## config.mk

```make
export PLATFORM = ihp-sg13g2
export DESIGN_NAME = pipe_reg_file
export DESIGN_NICKNAME = d
export VERILOG_FILES = /design/src/rtl/pipe_reg_file.sv
export SDC_FILE = /design/constraint.sdc
export NUM_CORES = 2
export LEC_CHECK = 0
export BUFFER_PORTS_ARGS = -buffer_cell sg13g2_buf_2
export CAP_MARGIN = 20
export CORE_UTILIZATION = 62
export DETAILED_ROUTE_END_ITERATION = 8
export PLACE_DENSITY = 0.92
export SLEW_MARGIN = 0
export SYNTH_ARGS = -nofsm -noshare
export SYNTH_HDL_FRONTEND = slang
export SYNTH_SLANG_ARGS = --single-unit
```

## constraint.sdc

```tcl
create_clock -name clk -period 1.1 [get_ports clk]
set_input_delay 0.055 -clock clk [delete_from_list [all_inputs] [get_ports clk]]
set_output_delay 0.055 -clock clk [all_outputs]
set_load 0.01 [all_outputs]
```

## src/rtl/pipe_reg_file.sv

```systemverilog
// pipe_reg_file: multi-read-port register file with per-register scoreboard.
// Define REGFILE_BYPASS_EN for same-cycle write-through to the read ports.
`ifndef STAK_ADDRESS
`define STAK_ADDRESS 32'h0000_3FF0
`endif
`ifndef MMIO_ADDRESS
`define MMIO_ADDRESS 32'h0000_8000
`endif

module pipe_reg_file #(
    parameter int DATA_W = 32,
    parameter int ADDR_W = 5,
    parameter int NUM_RD = 2,
    parameter logic [DATA_W-1:0] SP_INIT = DATA_W'(`STAK_ADDRESS),
    parameter logic [DATA_W-1:0] GP_INIT = DATA_W'(`MMIO_ADDRESS)
) (
    input  logic                     clk,
    input  logic                     reset,
    input  logic [NUM_RD*ADDR_W-1:0] rd_addr,
    output logic [NUM_RD*DATA_W-1:0] rd_data,
    output logic [NUM_RD-1:0]        rd_busy,
    input  logic                     wr_en,
    input  logic [ADDR_W-1:0]        wr_addr,
    input  logic [DATA_W-1:0]        wr_data,
    input  logic                     issue_en,
    input  logic [ADDR_W-1:0]        issue_addr,
    input  logic                     flush,
    output logic [2**ADDR_W-1:0]     busy_vec,
    output logic                     any_busy
);
    localparam int NREG = 2**ADDR_W;

    logic [DATA_W-1:0] regs_q [NREG];
    logic [DATA_W-1:0] regs_d [NREG];
    logic [NREG-1:0]   busy_q, busy_d;
    logic              wr_ok;

    assign wr_ok = wr_en && (wr_addr != '0);

    // Issue is applied after writeback clear so a new producer wins; flush beats both.
    always_comb begin
        regs_d = regs_q;
        busy_d = busy_q;
        if (wr_ok) regs_d[wr_addr] = wr_data;
        if (wr_en) busy_d[wr_addr] = 1'b0;
        if (issue_en) busy_d[issue_addr] = 1'b1;
        if (flush) busy_d = '0;
        busy_d[0] = 1'b0;
    end

    always_ff @(posedge clk or negedge reset) begin
        if (!reset) begin
            for (int i = 0; i < NREG; i++) regs_q[i] <= '0;
            regs_q[2] <= SP_INIT;
            regs_q[3] <= GP_INIT;
            busy_q    <= '0;
        end else begin
            regs_q <= regs_d;
            busy_q <= busy_d;
        end
    end

    assign busy_vec = busy_q;
    assign any_busy = |busy_q;

    for (genvar k = 0; k < NUM_RD; k++) begin : g_rd
        logic [ADDR_W-1:0] a;
        assign a = rd_addr[k*ADDR_W +: ADDR_W];
`ifdef REGFILE_BYPASS_EN
        logic hit;
        // Writes are ignored during reset, so the bypass must be too.
        assign hit = reset && wr_ok && (a == wr_addr);
        assign rd_data[k*DATA_W +: DATA_W] = hit ? wr_data : regs_q[a];
        assign rd_busy[k] = !hit && busy_q[a];
`else
        assign rd_data[k*DATA_W +: DATA_W] = regs_q[a];
        assign rd_busy[k] = busy_q[a];
`endif
    end
endmodule

```

==> results.md <==
- Status: finished, violations left
- Failing checks: max-fanout violations, negative setup slack
- Count leader, synth: mux2_1
- Final ANT Viol Nets: 0
- Leakage power total: 4089 nW
- GRT overflow: 0
- Sequential share of the synthesized area: 48.09%
- DR WL/cell: 70.57 um
- Nature of the critical path endpoint: primary output
- Setup Skew: 0 ns
- Max Cap Viol: 0
- Critical Path Fanout Max: 2
- Hpwl dp: 212.2 mm
- Type of the most critical hold path: in2reg
- Post-Syn Area: 104200 sq um
- Period utilization: 158.3%
- Flops & latches, synth: 1023
- Die Span X: 445 um
- RD Place Congestion: 0.5681
- Final slew viol count: 0
- Core area: 167200 sq um
- Crit-path most repeated cell: a221oi_1
- Die Y: 445 um
- First-pass GRT wire length: 480.5 mm
- IO Pins: 156
- CTS tree: built
- Final wirelength: 367.6 mm
- Drt drc: 0
- Final worst setup slack: -0.6417 ns
- Setup crit start kind: flop
- Cell count after synthesis: 3959
- Actual slew at the worst max-slew pin: 0.4904 ns
- Avg Cell Area, Syn: 26.33 sq um
- Initial antenna violation count: 1
- Yosys warns: 1
- CP cell instances: mux2_1, a221oi_1, nor2_1, a221oi_1, a21oi_1, buf_2
- Worst slew margin: 80.44%
- Final Hold Viols: 0
- Well Taps: 0
- Slowest cell on crit path: a221oi_1
- Global Route Usage Sum: 22.23%
- Longest Clk Path Bufs: 4
- Area of the multi-input gates: 46040 sq um
- Final setup viols: 69
- Pin count of the biggest net entering global routing: 17
- Row count: 108
- Post-synth top flop: dfrbpq_1
- Min Clock Period, post-route: 1.742 ns
- Vias in the first global route: 47395
- Clock transition at the registers of the reported paths: 0.03 ns
- Kind of critical path: reg2out
- Place WS: -0.5924 ns
- Sequential cell area: 50730 sq um
- Tot Pwr: 0.1214 W
- Number of max-fanout violations in the final report: 1
- Fin Hold WS: 0.08744 ns
- Top Family by Delay on Critical Path: compound AO/OA/AOI/OAI gates
- Worst-skew pair later-pin latency: 0.41 ns
- Layout cell share with drive strength beyond 1: 29.03%
- Clock root buffer master: buf_16
- Area of the die: 198000 sq um
- Crit-path max cell delay: 0.31 ns
- Synth cell types: 31
- 1st-iter DRT viols: 8140
- CP required: 1.04 ns
- DRT Pass-1 Iters: 6
- Cell taking the most area after synthesis: dfrbpq_1
- Vias: 51846
- Buf/Inv on CP: 1
- Initial Util: 62.35%
- PwrDens: 960.5 nW/um^2
- I/O Buffers: 154
- Fillers: 4892
- IR drop worst, VDD: 0.01559 V
- WP data arrival: 1.69 ns
- Total CTS buffers: 177
- CTS Sinks: 1023
- Yosys top cell area share: 48.09%
- Unrepaired setup endpoints after global routing: yes
- Area contributors post-synth: dfrbpq_1 48%, mux2_1 20%, mux4_1 16%, buf_8 4.8%, a22oi_1 1.7%
- Area Growth Syn to Fin: 21.31%
- Syn_nets: 4016
- Post-layout net count: 5266
- Vias per cell: 9.953
- Commonest cells post-synth: 1174 x mux2_1, 1023 x dfrbpq_1, 425 x mux4_1
- Max Clk Rate: 0.5741 GHz
- H-tree level count: 5
## worst reg2reg max path, stage by stage (launching register included)
cell and delay, ns:
dfrbpq_2 0.22, o21ai_1 0.07, a21oi_1 0.09, dlygate4sd3_1 0.38
## stage by stage
stage | TNS (ns) | util (%) | std cells | instance area [sq um]
6_report | -30.46 | 75.64 | 5209 | 126400
5_1_grt | -35.58 | 75.64 | 5209 | 126400
4_1_cts | -29.04 | 75.00 | 5141 | 125400
3_5_place_dp | -40.07 | 68.71 | 4833 | 114800
3_3_place_gp | -24.67 | 68.69 | 4830 | 114800
2_1_floorplan | 0 | - | 3959 | 104200
## power breakdown
| part | switching (W) | total [W] | internal, W |
|---|---|---|---|
| combinational | 0.00895 | 0.0195 | 0.0106 |
| sequential | 0.00524 | 0.0653 | 0.0601 |
| clock | 0.0131 | 0.0366 | 0.0235 |
## metal layers
metal   vias to the layer above  track usage [%]  routed length (um)  part of all wire (%)
Metal1                    18886                -                   -                     -
Metal2                    25415            52.26              149500                    41
Metal3                     7079            29.97              136400                    37
Metal4                      466            9.243               77390                    21
Metal5                        -           0.3841                4260                   1.2
## final timing paths
path,start,to,slack (ns),cells after the start
min in group asynchronous,reset,regs_q[566],0.12,3
min,issue_en,busy_vec[16],0.09,5
max,regs_q[881],rd_data[49],-0.64,6
min reg2reg,regs_q[665],regs_q[665],0.33,1
max in group asynchronous,reset,regs_q[365],0.45,4
max reg2reg,busy_vec[10],busy_vec[10],0.22,3
## registers in the layout (all words and copies together) (netlist names)
name      cells
regs_q      992
busy_vec     31
## logic make-up after synthesis
| logic type | Yosys count | synth area share, % |
|---|---|---|
| buffers and inverters | 531 | 8.009 |
| other | 1 | 0.006964 |
| muxes | 1599 | 35.98 |
| and+or+nand+nor | 348 | 2.977 |
| DFF | 1023 | 48.09 |
| AOI/OAI and AO/OA | 457 | 4.942 |
## area by class of cell
cell class	instances	share of cell area [%]
inverters	16	0.07749
clock inverters	1	0.004305
flip-flops and latches	1023	40.12
multi-input cells	2404	36.41
diodes	1	0.004305
clock buffers	177	6.350
tie cells	1	0.005740
repair buffers	1586	17.02
## layout by cell type (no fill, tap or decap), drive strengths merged, types with 62 or more instances in the layout
cell type  synthesis  final
buf              515   1719
o21ai             94     94
dfrbpq          1023   1023
a22oi            168    168
mux2            1174   1174
mux4             425    425
a221oi           105    105
nor2              69     69
nand2             85     85
nand2b            62     62
## repair_timing
| item | 4_1_cts | 5_1_grt |
|---|---|---|
| setup endpoints to repair | 67 | 71 |
| gates resized for setup | 359 | 166 |
| setup buffers | 89 | 68 |
| endpoints found under the hold margin | 294 | 0 |
| hold buffers | 44 | 0 |
| gates cloned | 0 | 0 |
| pin swaps | 133 | 137 |
(Power assumes the default switching activity.)
